**config.mk**
```make
export PLATFORM = ihp-sg13g2
export DESIGN_NAME = vsync_ctrlr_mc
export DESIGN_NICKNAME = d
export VERILOG_FILES = /design/src/rtl/vsync_ctrlr_mc.sv
export SDC_FILE = /design/constraint.sdc
export NUM_CORES = 1
export LEC_CHECK = 0
export BUFFER_PORTS_ARGS = -buffer_cell sg13g2_buf_2
export CORE_UTILIZATION = 30
export DETAILED_ROUTE_END_ITERATION = 7
export MAX_ROUTING_LAYER = Metal4
export RECOVER_POWER = 25
export SLEW_MARGIN = 20
export SYNTH_ARGS = -nofsm -noshare
export SYNTH_HDL_FRONTEND = slang
export SYNTH_SLANG_ARGS = --single-unit
```
**constraint.sdc**
```tcl
create_clock -name clk -period 1.5 [get_ports clk]
set_clock_uncertainty 0.15 [all_clocks]
set_input_delay 0 -clock clk [delete_from_list [all_inputs] [get_ports clk]]
set_output_delay 0 -clock clk [all_outputs]
set_load 0.005 [all_outputs]
```
**src/rtl/vsync_ctrlr_mc.sv**
```systemverilog
// Multi-channel vsync controller: per-channel sync + stability filter, edge pulses and frame counting.
// Optional watchdog/timeout port enabled by defining VSYNC_CTRLR_TIMEOUT_EN.
module vsync_ctrlr_mc #(
    parameter int NUM_CH    = 2,
    parameter int FILT_LEN  = 4,
    parameter int CNT_W     = 8,
    parameter bit VS_POL    = 1'b1,
    parameter int TIMEOUT_W = 20
) (
    input  logic                    clk,
    input  logic                    reset,
    input  logic                    start,
    input  logic [CNT_W-1:0]        num_frames,
    input  logic [NUM_CH-1:0]       vsync,
    output logic [NUM_CH-1:0]       sync_sig,
    output logic [NUM_CH*CNT_W-1:0] frame_cnt,
    output logic                    busy,
    output logic                    finished
`ifdef VSYNC_CTRLR_TIMEOUT_EN
    ,
    output logic                    timeout
`endif
);

    localparam int   FCW   = $clog2(FILT_LEN + 1);
    localparam logic INACT = ~VS_POL;

    typedef enum logic [1:0] {
        S_IDLE = 2'd0,
        S_ARM  = 2'd1,
        S_RUN  = 2'd2,
        S_DONE = 2'd3
    } state_t;

    // Out-of-range configurations elaborate this named scope, making them easy to spot
    if (NUM_CH < 1 || NUM_CH > 8 || FILT_LEN < 2 || FILT_LEN > 16 || TIMEOUT_W < 1) begin : g_param_range_violation
    end

    state_t              state_q;
    logic [NUM_CH-1:0]   sync1_q;
    logic [NUM_CH-1:0]   sync2_q;
    logic [NUM_CH-1:0]   filt_q;
    logic [FCW-1:0]      fcnt_q [NUM_CH];
    logic [CNT_W-1:0]    frame_cnt_q [NUM_CH];
    logic [CNT_W-1:0]    target_q;
    logic [NUM_CH-1:0]   sync_sig_q;
    logic                busy_q;
    logic                finished_q;

    logic [NUM_CH-1:0]   rise_s;
    logic [NUM_CH-1:0]   at_tgt_s;
    logic [NUM_CH-1:0]   cnt_en_s;
    logic                all_done_s;
    logic                all_idle_s;
    logic                start_acc_s;
    logic                wd_exp_s;
    logic                tmo_s;

    // Two-flop synchroniser followed by a run-length stability filter per channel
    always_ff @(posedge clk) begin
        if (!reset) begin
            sync1_q <= {NUM_CH{INACT}};
            sync2_q <= {NUM_CH{INACT}};
            filt_q  <= {NUM_CH{INACT}};
            for (int i = 0; i < NUM_CH; i++) begin
                fcnt_q[i] <= {FCW{1'b0}};
            end
        end else begin
            sync1_q <= vsync;
            sync2_q <= sync1_q;
            for (int i = 0; i < NUM_CH; i++) begin
                if (sync2_q[i] == filt_q[i]) begin
                    fcnt_q[i] <= {FCW{1'b0}};
                end else if (fcnt_q[i] == FCW'(FILT_LEN - 1)) begin
                    filt_q[i] <= sync2_q[i];
                    fcnt_q[i] <= {FCW{1'b0}};
                end else begin
                    fcnt_q[i] <= fcnt_q[i] + FCW'(1);
                end
            end
        end
    end

    // rise_s flags the filter flipping to active on this edge, so the pulse aligns with the flip
    always_comb begin
        rise_s   = {NUM_CH{1'b0}};
        at_tgt_s = {NUM_CH{1'b0}};
        cnt_en_s = {NUM_CH{1'b0}};
        for (int i = 0; i < NUM_CH; i++) begin
            rise_s[i]   = (sync2_q[i] != filt_q[i]) && (sync2_q[i] == VS_POL) &&
                          (fcnt_q[i] == FCW'(FILT_LEN - 1));
            at_tgt_s[i] = (frame_cnt_q[i] >= target_q);
            cnt_en_s[i] = (state_q == S_RUN) && rise_s[i] && !at_tgt_s[i];
        end
    end

    assign all_done_s  = &at_tgt_s;
    assign all_idle_s  = (filt_q == {NUM_CH{INACT}}) && (rise_s == {NUM_CH{1'b0}});
    assign start_acc_s = start && ((state_q == S_IDLE) || (state_q == S_DONE));
    assign tmo_s       = wd_exp_s && ((state_q == S_ARM) || ((state_q == S_RUN) && !all_done_s));

`ifdef VSYNC_CTRLR_TIMEOUT_EN
    logic [TIMEOUT_W-1:0] wd_q;
    logic                 timeout_q;

    assign wd_exp_s = &wd_q;
    assign timeout  = timeout_q;

    // Watchdog restarts on entry to ARM/RUN and on every counted edge
    always_ff @(posedge clk) begin
        if (!reset) begin
            wd_q      <= {TIMEOUT_W{1'b0}};
            timeout_q <= 1'b0;
        end else begin
            if (start_acc_s) begin
                timeout_q <= 1'b0;
            end else if (tmo_s) begin
                timeout_q <= 1'b1;
            end else begin
                timeout_q <= timeout_q;
            end
            if ((state_q != S_ARM) && (state_q != S_RUN)) begin
                wd_q <= {TIMEOUT_W{1'b0}};
            end else if (((state_q == S_ARM) && all_idle_s) || (|cnt_en_s) || tmo_s) begin
                wd_q <= {TIMEOUT_W{1'b0}};
            end else begin
                wd_q <= wd_q + TIMEOUT_W'(1);
            end
        end
    end
`else
    assign wd_exp_s = 1'b0;
`endif

    // Control FSM with registered status, pulse and counter outputs
    always_ff @(posedge clk) begin
        if (!reset) begin
            state_q    <= S_IDLE;
            target_q   <= {CNT_W{1'b0}};
            sync_sig_q <= {NUM_CH{1'b0}};
            busy_q     <= 1'b0;
            finished_q <= 1'b0;
            for (int i = 0; i < NUM_CH; i++) begin
                frame_cnt_q[i] <= {CNT_W{1'b0}};
            end
        end else begin
            sync_sig_q <= cnt_en_s;
            for (int i = 0; i < NUM_CH; i++) begin
                if (cnt_en_s[i]) begin
                    frame_cnt_q[i] <= frame_cnt_q[i] + CNT_W'(1);
                end else begin
                    frame_cnt_q[i] <= frame_cnt_q[i];
                end
            end
            case (state_q)
                S_IDLE, S_DONE: begin
                    if (start) begin
                        target_q <= num_frames;
                        for (int i = 0; i < NUM_CH; i++) begin
                            frame_cnt_q[i] <= {CNT_W{1'b0}};
                        end
                        if (num_frames != {CNT_W{1'b0}}) begin
                            state_q    <= S_ARM;
                            busy_q     <= 1'b1;
                            finished_q <= 1'b0;
                        end else begin
                            state_q    <= S_DONE;
                            busy_q     <= 1'b0;
                            finished_q <= 1'b1;
                        end
                    end else begin
                        state_q <= state_q;
                    end
                end
                S_ARM: begin
                    if (tmo_s) begin
                        state_q    <= S_DONE;
                        busy_q     <= 1'b0;
                        finished_q <= 1'b1;
                    end else if (all_idle_s) begin
                        state_q <= S_RUN;
                    end else begin
                        state_q <= S_ARM;
                    end
                end
                S_RUN: begin
                    if (all_done_s || tmo_s) begin
                        state_q    <= S_DONE;
                        busy_q     <= 1'b0;
                        finished_q <= 1'b1;
                    end else begin
                        state_q <= S_RUN;
                    end
                end
                default: begin
                    state_q    <= S_IDLE;
                    busy_q     <= 1'b0;
                    finished_q <= 1'b0;
                end
            endcase
        end
    end

    for (genvar g = 0; g < NUM_CH; g++) begin : g_pack
        assign frame_cnt[g*CNT_W +: CNT_W] = frame_cnt_q[g];
    end

    assign sync_sig = sync_sig_q;
    assign busy     = busy_q;
    assign finished = finished_q;

endmodule

```
**ihp-sg13g2_excerpts/config.mk**
```make
# Excerpt of ihp-sg13g2/config.mk
# The design's config.mk overrides what is set with ?=.
export DONT_USE_CELLS += \
sg13g2_lgcp_1 \
sg13g2_sighold \
sg13g2_slgcp_1 \
sg13g2_dfrbp_2
export IO_PLACER_V ?= Metal2
export IO_PLACER_H ?= Metal3
export CORE_MARGIN ?= 17.5
export PLACE_DENSITY ?= 0.65
export MIN_ROUTING_LAYER    ?= Metal2
export MAX_ROUTING_LAYER    ?= Metal5
```
**ihp-sg13g2_excerpts/tech.lef**
```lef
# Excerpt of ihp-sg13g2/lef/sg13g2_tech.lef
LAYER Metal1
  TYPE ROUTING ;
  DIRECTION HORIZONTAL ;
  PITCH 0.42 ;
  WIDTH 0.16 ;
END Metal1
LAYER Metal2
  TYPE ROUTING ;
  DIRECTION VERTICAL ;
  PITCH 0.48 ;
  WIDTH 0.20 ;
END Metal2
LAYER Metal3
  TYPE ROUTING ;
  DIRECTION HORIZONTAL ;
  PITCH 0.42 ;
  WIDTH 0.20 ;
END Metal3
LAYER Metal4
  TYPE ROUTING ;
  DIRECTION VERTICAL ;
  PITCH 0.48 ;
  WIDTH 0.20 ;
END Metal4
LAYER Metal5
  TYPE ROUTING ;
  DIRECTION HORIZONTAL ;
  PITCH 0.42 ;
  WIDTH 0.20 ;
END Metal5
# Excerpt of ihp-sg13g2/lef/sg13g2_stdcell.lef
SITE CoreSite
  CLASS CORE ;
  SIZE 0.48 BY 3.78 ;
END CoreSite
```
**ihp-sg13g2_excerpts/setRC.tcl**
```tcl
# Excerpt of ihp-sg13g2/setRC.tcl
# kohm/um and pF/um, for estimates until the routed wires are extracted.
set_layer_rc -layer Metal2 -resistance 2.53519E-03 -capacitance 1.69121E-04
set_layer_rc -layer Metal3 -resistance 1.54329E-03 -capacitance 1.82832E-04
set_layer_rc -layer Metal4 -resistance 6.31424E-04 -capacitance 1.66454E-04
set_layer_rc -layer Metal5 -resistance 6.84051E-04 -capacitance 8.57431E-05
set_wire_rc -signal -resistance 2.07259E-03 -capacitance 1.73072E-04
set_wire_rc -clock -resistance 2.48603E-03 -capacitance 1.44812E-04
```
**ihp-sg13g2_excerpts/cells.lib**
```liberty
/* Excerpt of the cell library that the flow read, with its values unchanged. It holds, for a
   selection of cell families, the type with the most total area after synthesis of run 1. Some
   cells of the worst setup path after layout of run 1 are included. Some of that path's arcs have
   their delay table, with only the index points near the path's slews and loads. Of an arc's
   conditions, only those that set its delay on the path are kept. Other cells, attributes and
   tables are omitted. */
/* ihp-sg13g2/lib/sg13g2_stdcell_typ_1p20V_25C.lib */
library (sg13g2_stdcell_typ_1p20V_25C) {
  delay_model : table_lookup;
  capacitive_load_unit (1,pf);
  leakage_power_unit : "1pW";
  time_unit : "1ns";
  voltage_unit : "1V";
  nom_temperature : 25;
  nom_voltage : 1.2;
  operating_conditions (sg13g2_stdcell_typ_1p20V_25C) {
    process : 1;
    temperature : 25;
    voltage : 1.2;
  }
  lu_table_template (TIMING_DELAY_7x7ds1) {
    variable_1 : input_net_transition;
    variable_2 : total_output_net_capacitance;
  }
  cell (sg13g2_a21oi_1) {
    area : 9.072;
    pin (Y) {
      direction : "output";
      function : "!((A1*A2)+B1)";
      timing () {
        related_pin : "A2";
        timing_sense : negative_unate;
        timing_type : combinational;
        cell_rise (TIMING_DELAY_7x7ds1) {
          index_1 ("0.0186, 0.0966");
          index_2 ("0.001, 0.0234");
          values ( \
            "0.0549455, 0.186451", \
            "0.0831245, 0.219637" \
          );
        }
      }
    }
    pin (A1) {
      direction : "input";
      capacitance : 0.00301392;
    }
    pin (A2) {
      direction : "input";
      capacitance : 0.00304949;
    }
    pin (B1) {
      direction : "input";
      capacitance : 0.00287829;
    }
  }
  cell (sg13g2_a221oi_1) {
    area : 14.5152;
    pin (Y) {
      direction : "output";
      function : "!((A1*A2)+(B1*B2)+C1)";
      timing () {
        related_pin : "B2";
        timing_sense : negative_unate;
        timing_type : combinational;
        when : "(A1 * !A2 * B1 * !C1)";
        cell_rise (TIMING_DELAY_7x7ds1) {
          index_1 ("0.0186, 0.0966");
          index_2 ("0.001, 0.0234");
          values ( \
            "0.107336, 0.3069", \
            "0.136267, 0.33759" \
          );
        }
      }
    }
    pin (A1) {
      direction : "input";
      capacitance : 0.00296655;
    }
    pin (A2) {
      direction : "input";
      capacitance : 0.00300247;
    }
    pin (B1) {
      direction : "input";
      capacitance : 0.00292453;
    }
    pin (B2) {
      direction : "input";
      capacitance : 0.00302059;
    }
    pin (C1) {
      direction : "input";
      capacitance : 0.0028559;
    }
  }
  cell (sg13g2_and2_1) {
    area : 9.072;
    cell_leakage_power : 137.61;
    pin (X) {
      direction : "output";
      function : "(A*B)";
      timing () {
        related_pin : "A";
        timing_sense : positive_unate;
        timing_type : combinational;
        cell_rise (TIMING_DELAY_7x7ds1) {
          index_1 ("0.0966, 0.174, 0.3294");
          index_2 ("0.001, 0.0234");
          values ( \
            "0.0984872, 0.168245", \
            "0.119611, 0.190195", \
            "0.149466, 0.222967" \
          );
        }
      }
    }
    pin (A) {
      direction : "input";
      capacitance : 0.00254256;
    }
    pin (B) {
      direction : "input";
      capacitance : 0.00253612;
    }
  }
  cell (sg13g2_buf_2) {
    area : 9.072;
    pin (X) {
      direction : "output";
      function : "A";
      timing () {
        related_pin : "A";
        timing_sense : positive_unate;
        timing_type : combinational;
        cell_fall (TIMING_DELAY_7x7ds1) {
          index_1 ("0.0186, 0.0966");
          index_2 ("0.001, 0.0468");
          values ( \
            "0.0610477, 0.122568", \
            "0.0973287, 0.160149" \
          );
        }
      }
    }
    pin (A) {
      direction : "input";
      capacitance : 0.00261926;
    }
  }
  cell (sg13g2_dfrbpq_1) {
    area : 48.9888;
    cell_leakage_power : 510.516;
    pin (Q) {
      direction : "output";
      function : "IQ";
      timing () {
        related_pin : "CLK";
        timing_sense : non_unate;
        timing_type : rising_edge;
        cell_rise (TIMING_DELAY_7x7ds1) {
          index_1 ("0.0186, 0.0966");
          index_2 ("0.0234, 0.039");
          values ( \
            "0.221556, 0.264872", \
            "0.259702, 0.303134" \
          );
        }
      }
    }
    pin (CLK) {
      direction : "input";
      capacitance : 0.00276968;
    }
    pin (D) {
      direction : "input";
      capacitance : 0.00141962;
    }
    pin (RESET_B) {
      direction : "input";
      capacitance : 0.00508666;
    }
    ff (IQ,IQN) {
      clear : "RESET_B'";
      clocked_on : "CLK";
      next_state : "D";
    }
  }
  cell (sg13g2_inv_1) {
    area : 5.4432;
    pin (Y) {
      direction : "output";
      function : "!(A)";
      timing () {
        related_pin : "A";
        timing_sense : negative_unate;
        timing_type : combinational;
        cell_fall (TIMING_DELAY_7x7ds1) {
          index_1 ("0.0966, 0.174");
          index_2 ("0.001, 0.0234");
          values ( \
            "0.0396842, 0.11785", \
            "0.0504068, 0.151895" \
          );
        }
      }
    }
    pin (A) {
      direction : "input";
      capacitance : 0.00286745;
    }
  }
  cell (sg13g2_mux2_1) {
    area : 18.144;
    cell_leakage_power : 246.339;
    pin (X) {
      direction : "output";
      function : "(!S*A0)+(S*A1)";
    }
    pin (A0) {
      direction : "input";
      capacitance : 0.00278055;
    }
    pin (A1) {
      direction : "input";
      capacitance : 0.00288461;
    }
    pin (S) {
      direction : "input";
      capacitance : 0.00505031;
    }
  }
  cell (sg13g2_or3_1) {
    area : 12.7008;
    pin (X) {
      direction : "output";
      function : "(A+B+C)";
      timing () {
        related_pin : "B";
        timing_sense : positive_unate;
        timing_type : combinational;
        cell_fall (TIMING_DELAY_7x7ds1) {
          index_1 ("0.0186, 0.0966, 0.174");
          index_2 ("0.001, 0.0234, 0.039");
          values ( \
            "0.128107, 0.203094, 0.240933", \
            "0.156272, 0.231527, 0.269774", \
            "0.177169, 0.254006, 0.292505" \
          );
        }
      }
    }
    pin (A) {
      direction : "input";
      capacitance : 0.00259423;
    }
    pin (B) {
      direction : "input";
      capacitance : 0.00252763;
    }
    pin (C) {
      direction : "input";
      capacitance : 0.00240308;
    }
  }
}
```
Yosys cells after proc, flatten, opt, wreduce, memory -nomap -nowiden
Memories as Yosys holds them, arrays and structs flattened.
Cells that the tools add are included.
- register bits: 20
- latch bits: 0
- bits in writable memories: 22
- ROM bits: 0
- input port bits: 13
- output and inout port bits: 20
- word-level logic and storage cells: 128
- memories kept: 2
- add/subtract/negate cells: 4
- multiply operators: 0
- divide/modulo/power cells: 0
- order comparisons: 2
- eq/ne operators: 11
- shift-type cells: 0
- multiplexer cells: 64
- bitwise operators: 15
- reduce and logical (&&, ||, !) cells: 21
- memories (memory ; depth ; width ; rd ports ; clocked after Yosys merged registers in ; wr ports ; line ; source):
    frame_cnt_q ; 2 ; 8 ; 2 ; 0 ; 2 ; 44 ; logic [CNT_W-1:0] frame_cnt_q [NUM_CH];
    fcnt_q ; 2 ; 3 ; 2 ; 0 ; 2 ; 43 ; logic [FCW-1:0] fcnt_q [NUM_CH];
- operators with widths (kind ; count):
    two-way mux 8 bit ; 6
    two-way mux 1 bit ; 46
    two-way mux 3 bit ; 6
    adder 8 x 1 -> 8 bit (second input constant) ; 2
    greater-or-equal comparator 8 bit ; 2
    OR 1 bit ; 12
    logical AND 1 bit ; 9
    AND reduction 2 bit ; 4
    nonzero test 8 bit ; 1
    adder 3 x 1 -> 3 bit (second input constant) ; 2
    == test 3 x 2 -> 1 bit (second input constant) ; 2
    logical NOT 2 bit ; 3
    two-way mux 2 bit ; 3
    one-hot mux 2 bit (3 select lines) ; 1
    == test 2 bit (second input constant) ; 2
    inequality test 2 bit (second input constant) ; 2
    one-hot mux 1 bit (2 select lines) ; 2
    NOT 1 bit ; 3
    AND reduction 3 bit ; 1
    == test 1 bit ; 2
    == test 2 x 1 -> 1 bit (second input constant) ; 1
    logical NOT 1 bit ; 2
    inequality test 1 bit ; 2
    OR reduction 2 bit ; 1

Depth between registers and ports, before layout
Gate-level depths: netlist of run 1.
- word-level depth: 11
- mapped depth: 8
- mapped depth without buffers: 6

Worst setup path after synthesis of run 1
No wires, ideal clock.
- path type: reg-to-reg
- from: register state_q[0]
- to: memory frame_cnt_q[0][3]
- setup time: 0.124 ns
- data arrival time: 1.011 ns
- data required time: 1.226 ns
- path slack: 0.214 ns
- cell stages (with the launch flop): 8
- buffers on the path: 1
- clock period less this slack: 1.286 ns
- cell sequence: dfrbpq_1 -> nand2b_2 -> nor4_2 -> nand4_1 -> a221oi_1 -> buf_2 -> nand3_1 -> a21oi_1
- RTL lines (item ; line ; source):
    start: declaration ; 39 ; state_t state_q;
    start signal: assignment ; 172 ; state_q <= state_q;
    end: declaration ; 44 ;

Cells and area after synthesis of run 1, for the excerpt's cell types
- instances and area (cell type ; count ; total area (um^2)):
    dfrbpq_1 ; 42 ; 2057.5
    mux2_1 ; 11 ; 199.6
    and2_1 ; 18 ; 163.3
    a21oi_1 ; 17 ; 154.2
    or3_1 ; 8 ; 101.6
    a221oi_1 ; 6 ; 87.1
    inv_1 ; 16 ; 87.1
    buf_2 ; 4 ; 36.3
    types not in the excerpt (28) ; 132 ; 1306.3
    all cells ; 254 ; 4193.0

Cell delays on the worst setup path of the routed design of run 1
With extracted wires. A load is pins plus wire; the timer also models wire resistance, so a delay can differ from the table's value at that load.
- path type: reg-to-reg
- launch clock arrival: 0.2279 ns
- arc by arc (cell type ; arc ; edge in and out ; wire delay to the input (ns) ; input slew (ns) ; output load (pF) ; cell delay (ns) ; output arrival (ns)):
    dfrbpq_1 ; CLK to Q ; rise to rise ; 0.0000 ; 0.0463 ; 0.0242 ; 0.2373 ; 0.4652
    inv_1 ; A to Y ; rise to fall ; 0.0003 ; 0.1043 ; 0.0036 ; 0.0502 ; 0.5156
    a221oi_1 ; B2 to Y ; fall to rise ; 0.0000 ; 0.0329 ; 0.0107 ; 0.1989 ; 0.7146
    and2_1 ; A to X ; rise to rise ; 0.0001 ; 0.1941 ; 0.0055 ; 0.1376 ; 0.8523
    a221oi_1 ; B2 to Y ; rise to fall ; 0.0001 ; 0.0406 ; 0.0050 ; 0.0756 ; 0.9279
    buf_4 ; A to X ; fall to fall ; 0.0000 ; 0.1062 ; 0.0468 ; 0.1346 ; 1.0626
    buf_2 ; A to X ; fall to fall ; 0.0005 ; 0.0510 ; 0.0177 ; 0.0987 ; 1.1618
    or3_1 ; B to X ; fall to fall ; 0.0001 ; 0.0396 ; 0.0045 ; 0.1472 ; 1.3091
    a21oi_1 ; A2 to Y ; fall to rise ; 0.0000 ; 0.0381 ; 0.0045 ; 0.0826 ; 1.3918
- data arrival time: 1.3918 ns
- data required time: 1.4531 ns
- path slack: 0.0613 ns

==> results of run 1 <==
-- cells by family (layout without fill, tap and decap cells) --
family,after synthesis,after routing,share of synthesized area (%)
compound gates,46,46,11.4
xor+xnor,5,5,1.73
buf+inv,24,109,3.81
flops,42,42,49.1
mux,11,11,4.76
other cells,1,42,0.173
simple gates,125,125,29.0
-- power by group through the flow --
stage          combinational (uW)  clock, uW  sequential [uW]
4_1_cts                       268        522             1580
3_3_place_gp                  243          0             1600
3_5_place_dp                  248          0             1600
2_1_floorplan                 180          0             1600
6_report                      291        505             1580
5_1_grt                       323        568             1590
-- layer usage --
| metal | vias to the layer above | part of all wire (%) | GRT usage, % |
|---|---|---|---|
| Metal2 | 896 | 56 | 12.5 |
| Metal3 | 35 | 42 | 7.55 |
| Metal4 | 0 | 2.2 | 0 |
| Metal5 | - | 0 | - |
| Metal1 | 1126 | - | - |
-- per-stage QoR --
stage / TNS [ns] / util, % / hold slack (ns) / worst slack [ns] / power, uW
4_1_cts: 0 / 39.2 / 0.115 / 0.0389 / 2370
3_3_place_gp: 0 / 36.5 / 0.00597 / 0.0744 / 1850
5_1_grt: -0.0314 / 39.9 / 0.129 / -0.0185 / 2480
6_report: 0 / 39.9 / 0.113 / 0.0613 / 2380
3_5_place_dp: 0 / 36.5 / 0.00649 / 0.0587 / 1850
2_1_floorplan: 0 / - / -0.0587 / 0.214 / 1780
-- flip-flops by register name (all words and copies together), names as in the netlist --
signal       count
state_q          2
frame_cnt_q     16
sync1_q          2
filt_q           2
finished         1
target_q         8
sync_sig         2
busy             1
fcnt_q           6
sync2_q          2
-- layout make-up --
class                      count  area [sq um]  share of cell area [%]
inverter                      16          87.1                    1.64
sequential                    42          2060                    38.8
timing repair buffer          78           724                    13.6
clock buffer                   9           131                    2.46
multi-input combinational    187          1970                    37.1
tie                           42           305                    5.73
clock inverter                 6          32.7                   0.614
-- cells in the mapped netlist (all sizes together) --
master  number  area share, %
nor2        17            2.9
and3         6            1.8
a221oi       6            2.1
nor2b        9            2.0
nor3         3           0.65
inv         16            2.1
and2        20            4.4
nand2       18            3.3
a21oi       17            3.7
buf          8            1.7
mux2        11            4.8
or4          1           0.35
o21ai       14            3.0
nand4        6            1.6
xnor2        3            1.0
dfrbpq      42             49
nand2b      15            3.4
nor4         4            1.6
and4         4            1.4
a21o         7            2.1
or3          9            2.8
nand3       11            2.4
tiehi        1           0.17
or2          2           0.48
a22oi        2           0.52
xor2         2           0.69
-- worst paths after layout --
path               startpoint                end  slack, ns  cells past startpoint
setup / recovery  target_q[5]  frame_cnt_q[1][0]       0.06                      8
hold / removal     sync1_q[0]         sync2_q[0]       0.11                      1
setup reg to reg  target_q[5]  frame_cnt_q[1][0]       0.06                      8
hold reg to reg    sync1_q[0]         sync2_q[0]       0.11                      1
-- critical path: stages (launching register included) --
cell and delay (ns):
dfrbpq_1 0.24, inv_1 0.05, a221oi_1 0.20, and2_1 0.14, a221oi_1 0.08, buf_4 0.13, buf_2 0.10, or3_1 0.15
a21oi_1 0.08
-- timing repair --
action / 4_1_cts / 5_1_grt
hold endpoints to repair: 19 / 0
endpoints found under the setup margin: 0 / 16
setup buffers: 0 / 12
hold buffers: 12 / 0
resized for setup: 0 / 8
==> key figures, run 1 <==
Yosys
  • Synth warn: 1
  • Sequential share of the synthesized area: 49.1%
  • Mapped Cells: 254
  • Mapped Avg Cell Area: 16.5 sq um
  • Post-synth cell types: 36
  • FF+latch count, synth: 42
  • Mapped cell area: 0.00419 sq mm

Drt
  • DR DRC count: 0
  • WL Metal2: 4.60 mm
  • Avg WL per Cell: 21.7 microns
  • Routed vias: 2057
  • Routed wire length: 8.23 mm
  • Metal4 Wirelength: 183 microns
  • DR iter-0 viols: 141
  • DR pass1 iterations: 4
  • Routed wl Metal3: 3.44 mm
  • Vias per cell: 5.41
  • Final antenna-violating net count: 0

STA
  • Fmax: 0.695 GHz
  • Max-fanout violation count: 0
  • Least-Margin Pin Slew: 0.240 ns
  • Setup Viol. Count Final: 0
  • Period utilization: 95.9%
  • Final Hold Viols: 0
  • Final critical-path required period: 1.44 ns
  • Slew Limit Headroom: 90.4%
  • Max Slew Vio Count: 0

Flow run
  • Max-Cap Viols: 0

Global route
  • Overflow after GRT: 0
  • Largest net degree at the start of global routing: 9
  • First-pass GRT wire length: 12.8 mm
  • Initial antenna violation count: 0
  • Total GRT Usage: 6.77%
  • Vias in the first global route: 2019

Clock tree
  • Clock Sinks: 42
  • CTS Buf Count: 9
  • H-tree levels: 3
  • Worst skew pair latency: 0.23 ns
  • Root buffer cell: buf_4
  • Max Buffers Root-to-Sink: 2
  • Reg clk slew, reported paths: 0.05 ns
  • CTS tree: done

Power and ir drop
  • Clk pwr share: 21.2%
  • Switching power: 440 uW
  • Leak: 0.520 uW
  • PD cells: 448 mW/mm^2
  • Peak supply drop: 6270 uV
  • Int Pwr: 1940 uW
  • Gate power share: 12.2%
  • Sequential share of power: 66.6%
  • Sw Share: 18.5%

Worst setup path
  • Critical path class: reg -> reg
  • CP max FO: 7
  • Critical Path Sink Type: flop
  • WP data required: 1.45 ns
  • Nature of the critical path startpoint: flop
  • Crit path DAT: 1.39 ns

Cells and area
  • Post-Layout Cell Count: 380
  • Filler Cell Count: 857
  • Layout cell share with drive strength beyond 1: 12.9%
  • Cell area after layout: 0.00532 sq mm
  • Most frequent cells in the layout: tiehi, buf_1, dfrbpq_1, buf_2, inv_1
  • Diodes inserted: 0
  • Syn-to-layout area delta: 26.8%
  • Fin nets: 389

Die
  • Die X-Extent: 153 microns
  • Starting Density: 31.4%
  • Die area: 0.0235 sq mm
  • Num tapcells: 0
  • Cell row count: 30
  • Die height: 153 microns
  • Core outline area: 0.0133 sq mm
  • I/O pin count: 33

Placed design
  • IO Port Bufs: 32
  • Placer's final routability congestion estimate: 0.577
  • Dpl cells: 341
  • Detail Placement HPWL: 6.22 mm
  • Placed cell area: 0.00487 sq mm

Worst hold path
  • Worst hold path type: reg -> reg

Status
  • Status: completed
No activity file was read; power rests on OpenSTA's default activity.
==> run 2: changes to the inputs <==
- CELL_PAD_IN_SITES_DETAIL_PLACEMENT: not set -> 1
- CELL_PAD_IN_SITES_GLOBAL_PLACEMENT: not set -> 1
- PLACE_DENSITY: not set -> 0.57
==> run 2 against run 1 <==
Clock power up 2%. Hold slack better by 0.0019 ns. Utilization up 0.31 points. Routed wire length up 7.4%. Die area unchanged. Cell count up 0.26%. First-iteration DRC count down 28%. Via count down 0.39%. Critical path type unchanged. Largest cell class unchanged. Highest routed layer unchanged.
==> key figures, run 2 (synthesis gave the netlist of run 1 again) <==
Drt
  • Routed vias: 2049
  • Routed wire length: 8.83 mm
  • Avg WL per Cell: 23.2 microns
  • DR iter-0 viols: 101
  • DR DRC count: 0
  • DR pass1 iterations: 6
  • Vias per cell: 5.38
  • Final antenna-violating net count: 0

Status
  • Status: completed

Cells and area
  • Diodes inserted: 0
  • Fin nets: 390
  • Top flop regs: frame_cnt_q: 16 flops, target_q: 8 flops, fcnt_q: 6 flops
  • Max reg flops: 16
  • Biggest register: frame_cnt_q
  • Most frequent cells in the layout: tiehi, buf_1, dfrbpq_1, buf_2, inv_1
  • Layout cell share with drive strength beyond 1: 13.9%
  • Syn-to-layout area delta: 27.8%
  • Most common cell after layout, fill and taps aside: tiehi
  • Cell area after layout: 0.00536 sq mm

STA
  • Slew Limit Headroom: 89.7%
  • WHS: 0.115 ns
  • Max-fanout violation count: 0
  • Final Hold Viols: 0
  • Period utilization: 95.6%
  • Fmax: 0.697 GHz
  • Setup Viol. Count Final: 0
  • Max Slew Vio Count: 0
  • Final critical-path required period: 1.43 ns
  • RSZ-0062 raised after global routing: yes
  • Final setup margin: 0.0657 ns
  • Least-Margin Pin Slew: 0.258 ns

Power and ir drop
  • PD cells: 448 mW/mm^2
  • Leak: 0.485 uW
  • Peak supply drop: 4100 uV
  • Power, Total: 2400 uW

Worst setup path
  • CP Cell Sequence: nand2b_1 > a221oi_1 > o21ai_1 > a221oi_1 > buf_2 > buf_8 > o21ai_1 > a21oi_1
  • Worst reg2reg path startpoint: target_q[1]
  • Worst Reg2Reg Path Length in Cells: 8
  • Top delay family on crit path: compound AO/OA/AOI/OAI gates
  • Critical Path Sink Type: flop
  • Crit path DAT: 1.39 ns
  • WP data required: 1.45 ns
  • Critical-path top delay cell: a221oi_1
  • Worst flop-to-flop path endpoint: frame_cnt_q[1][1]
  • CP max FO: 8
  • Critical path class: reg -> reg
  • Crit path buf inv count: 2
  • R2r setup slk: 0.07 ns
  • Worst path max stage delay: 0.23 ns
  • Nature of the critical path startpoint: flop

Global route
  • Largest net degree at the start of global routing: 9
  • Initial antenna violation count: 0
  • Metal3 usage: 8.45%
  • Metal4 Resource Use GR: 0%
  • Vias in the first global route: 2211
  • GR peak layer: Metal2
  • First-pass GRT wire length: 14.3 mm
  • Grt Metal2 use: 13.6%
  • Overflow after GRT: 0
  • Total GRT Usage: 7.47%

Clock tree
  • CTS tree: done
  • Clock Sinks: 42
  • H-tree levels: 3
  • Root buffer cell: buf_4
  • Max Buffers Root-to-Sink: 2
  • CTS Buf Count: 9
  • Reg clk slew, reported paths: 0.05 ns
  • Worst skew pair latency: 0.23 ns

Placed design
  • Placement Setup Slack: 0.0608 ns
  • Placed cell area: 0.00497 sq mm
  • IO Port Bufs: 32
  • Detail Placement HPWL: 7.01 mm
  • Placer's final routability congestion estimate: 0.581

Die
  • Num tapcells: 0
  • Core outline area: 0.0133 sq mm
  • Die height: 153 microns
  • Starting Density: 31.4%
  • I/O pin count: 33
  • Die area: 0.0235 sq mm
  • Die X-Extent: 153 microns
  • Cell row count: 30

Flow run
  • Max-Cap Viols: 0

Worst hold path
  • Worst hold path type: reg -> reg
  • Hold Path Depth: 1
  • Hold-critical path endpoint: sync2_q[1]
  • Min-delay src: sync1_q[1]
## run 2: metal layers
| metal | wire length, microns | up-vias | part of all wire [%] |
|---|---|---|---|
| Metal1 | - | 1122 | - |
| Metal2 | 4760 | 905 | 54 |
| Metal3 | 3940 | 22 | 45 |
| Metal4 | 127 | 0 | 1.4 |
| Metal5 | 0 | - | 0 |
## run 2: power by group
part / switching, uW / internal, uW
clock network: 281 / 233
logic: 150 / 152
registers: 18.8 / 1560
total: 450 / 1950
## run 2: layout make-up
type	count	area, sq um
inverters	16	87.1
fillers	975	7980
tie cells	42	305
flip-flops and latches	42	2060
clock buffers	9	131
multi-input cells	187	1980
clock inverters	6	32.7
repair buffers	79	760
## run 2: what timing repair did
item                                    in CTS  in global routing
hold endpoints to repair                    17                  0
endpoints found under the setup margin       0                 15
setup buffers                                0                  4
hold buffers                                12                  0
gates resized for setup                      0                  9
## run 2: worst max path at each step
stage                            start                 to  cells past startpoint  slack, ns
final                      target_q[1]  frame_cnt_q[1][1]                      8       0.07
after global routing       target_q[1]  frame_cnt_q[1][1]                      8      -0.02
after CTS                  target_q[1]  frame_cnt_q[1][1]                      8       0.03
after detailed placement   target_q[5]  frame_cnt_q[0][3]                      8       0.06
after global placement    fcnt_q[1][0]  frame_cnt_q[1][6]                      6       0.09
after floorplan             state_q[0]  frame_cnt_q[0][3]                      7       0.21
## run 2: metrics by stage
| stage | util (%) | instances | TNS, ns |
|---|---|---|---|
| after floorplan | - | 295 | 0 |
| after global placement | 37.3 | 350 | 0 |
| after detailed placement | 37.3 | 350 | 0 |
| after CTS | 39.9 | 377 | 0 |
| after global routing | 40.2 | 381 | -0.0946 |
| final | 40.2 | 381 | 0 |
==> run 3: changes to the inputs <==
- CORE_UTILIZATION: 30 -> 45
- GPL_TIMING_DRIVEN: not set -> 0
- PLACE_DENSITY: 0.57 -> 0.81
- SLEW_MARGIN: 20 -> 15
==> run 3 against run 2 <==
Power up 4.4%. Die area fell by 26%. Cell count grew 2.1%. Largest power group unchanged. Register-to-register slack got worse by 0.04 ns. Final area up 3.6%.
==> key figures, run 3 (synthesis gave the netlist of run 1 again) <==
Status
  • Status: completed

Worst hold path
  • Worst hold path type: reg -> reg
  • Min-delay src: sync1_q[0]
  • Hold-critical path endpoint: sync2_q[0]
  • Hold Path Depth: 1

Global route
  • Vias in the first global route: 2251
  • Largest net degree at the start of global routing: 9
  • Overflow after GRT: 0
  • First-pass GRT wire length: 14.7 mm
  • Total GRT Usage: 10.7%
  • Initial antenna violation count: 0

STA
  • Final Hold Viols: 0
  • Least-Margin Pin Slew: 0.240 ns
  • Period utilization: 98.5%
  • Max-fanout violation count: 0
  • Slew Limit Headroom: 90.4%
  • RSZ-0062 raised after global routing: yes
  • Setup tns final: 0 ns
  • Setup Viol. Count Final: 0
  • Max Slew Vio Count: 0
  • Final critical-path required period: 1.48 ns
  • Fmax: 0.677 GHz
  • Final setup margin: 0.0229 ns

Worst setup path
  • Critical Path Sink Type: flop
  • Worst path max stage delay: 0.36 ns
  • Top delay family on crit path: buffers and inverters
  • WP data required: 1.47 ns
  • Nature of the critical path startpoint: flop
  • Critical Path Stages: 6
  • Worst Reg2Reg Path Length in Cells: 6
  • CP max FO: 5
  • Worst flop-to-flop path endpoint: target_q[4]
  • Crit path DAT: 1.45 ns
  • CP Cell Sequence: nand2b_1 > nand3_1 > buf_2 > mux2_1 > and2_1 > dlygate4sd3_1
  • Critical-path top delay cell: dlygate4sd3_1
  • Worst reg2reg path startpoint: state_q[1]
  • Crit path buf inv count: 2
  • Critical path class: reg -> reg
  • R2r setup slk: 0.02 ns

Clock tree
  • Worst skew pair latency: 0.23 ns
  • Max Buffers Root-to-Sink: 2
  • CTS Buf Count: 9
  • CTS tree: done
  • Reg clk slew, reported paths: 0.05 ns
  • Clock Sinks: 42
  • H-tree levels: 3
  • Root buffer cell: buf_4

Cells and area
  • Diodes inserted: 0
  • Most frequent cells in the layout: tiehi, buf_2, buf_1, dfrbpq_1, inv_1
  • Cell area after layout: 0.00555 sq mm
  • Biggest register: frame_cnt_q
  • Syn-to-layout area delta: 32.4%
  • Layout cell share with drive strength beyond 1: 19.3%
  • Fin nets: 398
  • Max reg flops: 16
  • Top flop regs: frame_cnt_q: 16 flops, target_q: 8 flops, fcnt_q: 6 flops
  • Most common cell after layout, fill and taps aside: tiehi

Die
  • Core outline area: 0.00907 sq mm
  • Die area: 0.0173 sq mm
  • Cell row count: 25
  • Starting Density: 46.2%
  • I/O pin count: 33
  • Num tapcells: 0
  • Die X-Extent: 132 microns
  • Die height: 132 microns

Drt
  • Final antenna-violating net count: 0
  • Routed vias: 2169
  • Vias per cell: 5.58
  • Avg WL per Cell: 23.9 microns
  • DR pass1 iterations: 4
  • DR iter-0 viols: 167
  • DR DRC count: 0
  • Routed wire length: 9.29 mm

Placed design
  • Placed cell area: 0.00482 sq mm
  • IO Port Bufs: 31
  • Detail Placement HPWL: 6.67 mm
  • Placement Setup Slack: -0.291 ns
  • Placer's final routability congestion estimate: 0.588

Flow run
  • Max-Cap Viols: 0

Power and ir drop
  • PD cells: 451 mW/mm^2
  • Leak: 0.209 uW
  • Power, Total: 2500 uW
  • Peak supply drop: 4010 uV
run 3: cell types whose count changed in the layout (fill, tap and decap cells not counted):
cell and change:
buf_2 +9, buf_1 -8, dfrbpq_1 -8, dfrbpq_2 +8, buf_4 +2, buf_8 +2, dlygate4sd3_1 +2, a21oi_1 -1
a21oi_2 +1, buf_16 +1, nand2b_1 +1, nand2b_2 -1
run 3: metal layers:
layer / vias up / share of wire (%) / GRT usage (%) / wire (microns)
Metal1: 1137 / - / - / -
Metal2: 982 / 56 / 20.9 / 5190
Metal3: 50 / 41 / 11.1 / 3770
Metal4: 0 / 3.5 / 0 / 327
Metal5: - / 0 / - / 0
run 3: per-stage QoR:
stage	hold slack, ns	cells	utilization, %
2_1_floorplan	-0.0587	295	-
3_3_place_gp	0.00500	326	52.6
3_5_place_dp	0.0113	332	53.1
4_1_cts	0.123	370	58.5
5_1_grt	0.125	389	61.2
6_report	0.118	389	61.2
run 3: report_power, final:
part	internal (uW)	switching, uW	total [uW]
clock network	233	284	517
registers	1570	24.5	1590
logic	221	175	396
total	2020	483	2500
run 3: timing repair:
item | CTS | global route
gates resized for setup | 9 | 15
pin swaps | 8 | 25
setup buffers | 9 | 19
endpoints found under the hold margin | 16 | 0
endpoints found under the setup margin | 16 | 22
hold buffers | 14 | 0
run 3: cell type report:
| type | count | area, sq um |
|---|---|---|
| Sequential cell | 42 | 2080 |
| Buffer | 8 | 81.6 |
| Fill cell | 625 | 3520 |
| Clock buffer | 9 | 131 |
| Clock inverter | 6 | 32.7 |
| Inverter | 16 | 87.1 |
| Timing Repair Buffer | 79 | 856 |
| Tie cell | 42 | 305 |
| Multi-Input combinational cell | 187 | 1980 |
run 3: how the worst max path moves through the flow:
stage	start	to	slack, ns
after floorplan	state_q[0]	frame_cnt_q[0][3]	0.21
after global placement	fcnt_q[1][0]	frame_cnt_q[1][6]	-0.006
after detailed placement	state_q[0]	frame_cnt_q[1][0]	-0.29
after CTS	state_q[0]	frame_cnt_q[1][0]	0.01
after global routing	frame_cnt_q[0][0]	frame_cnt_q[0][2]	-0.07
final	state_q[1]	target_q[4]	0.02
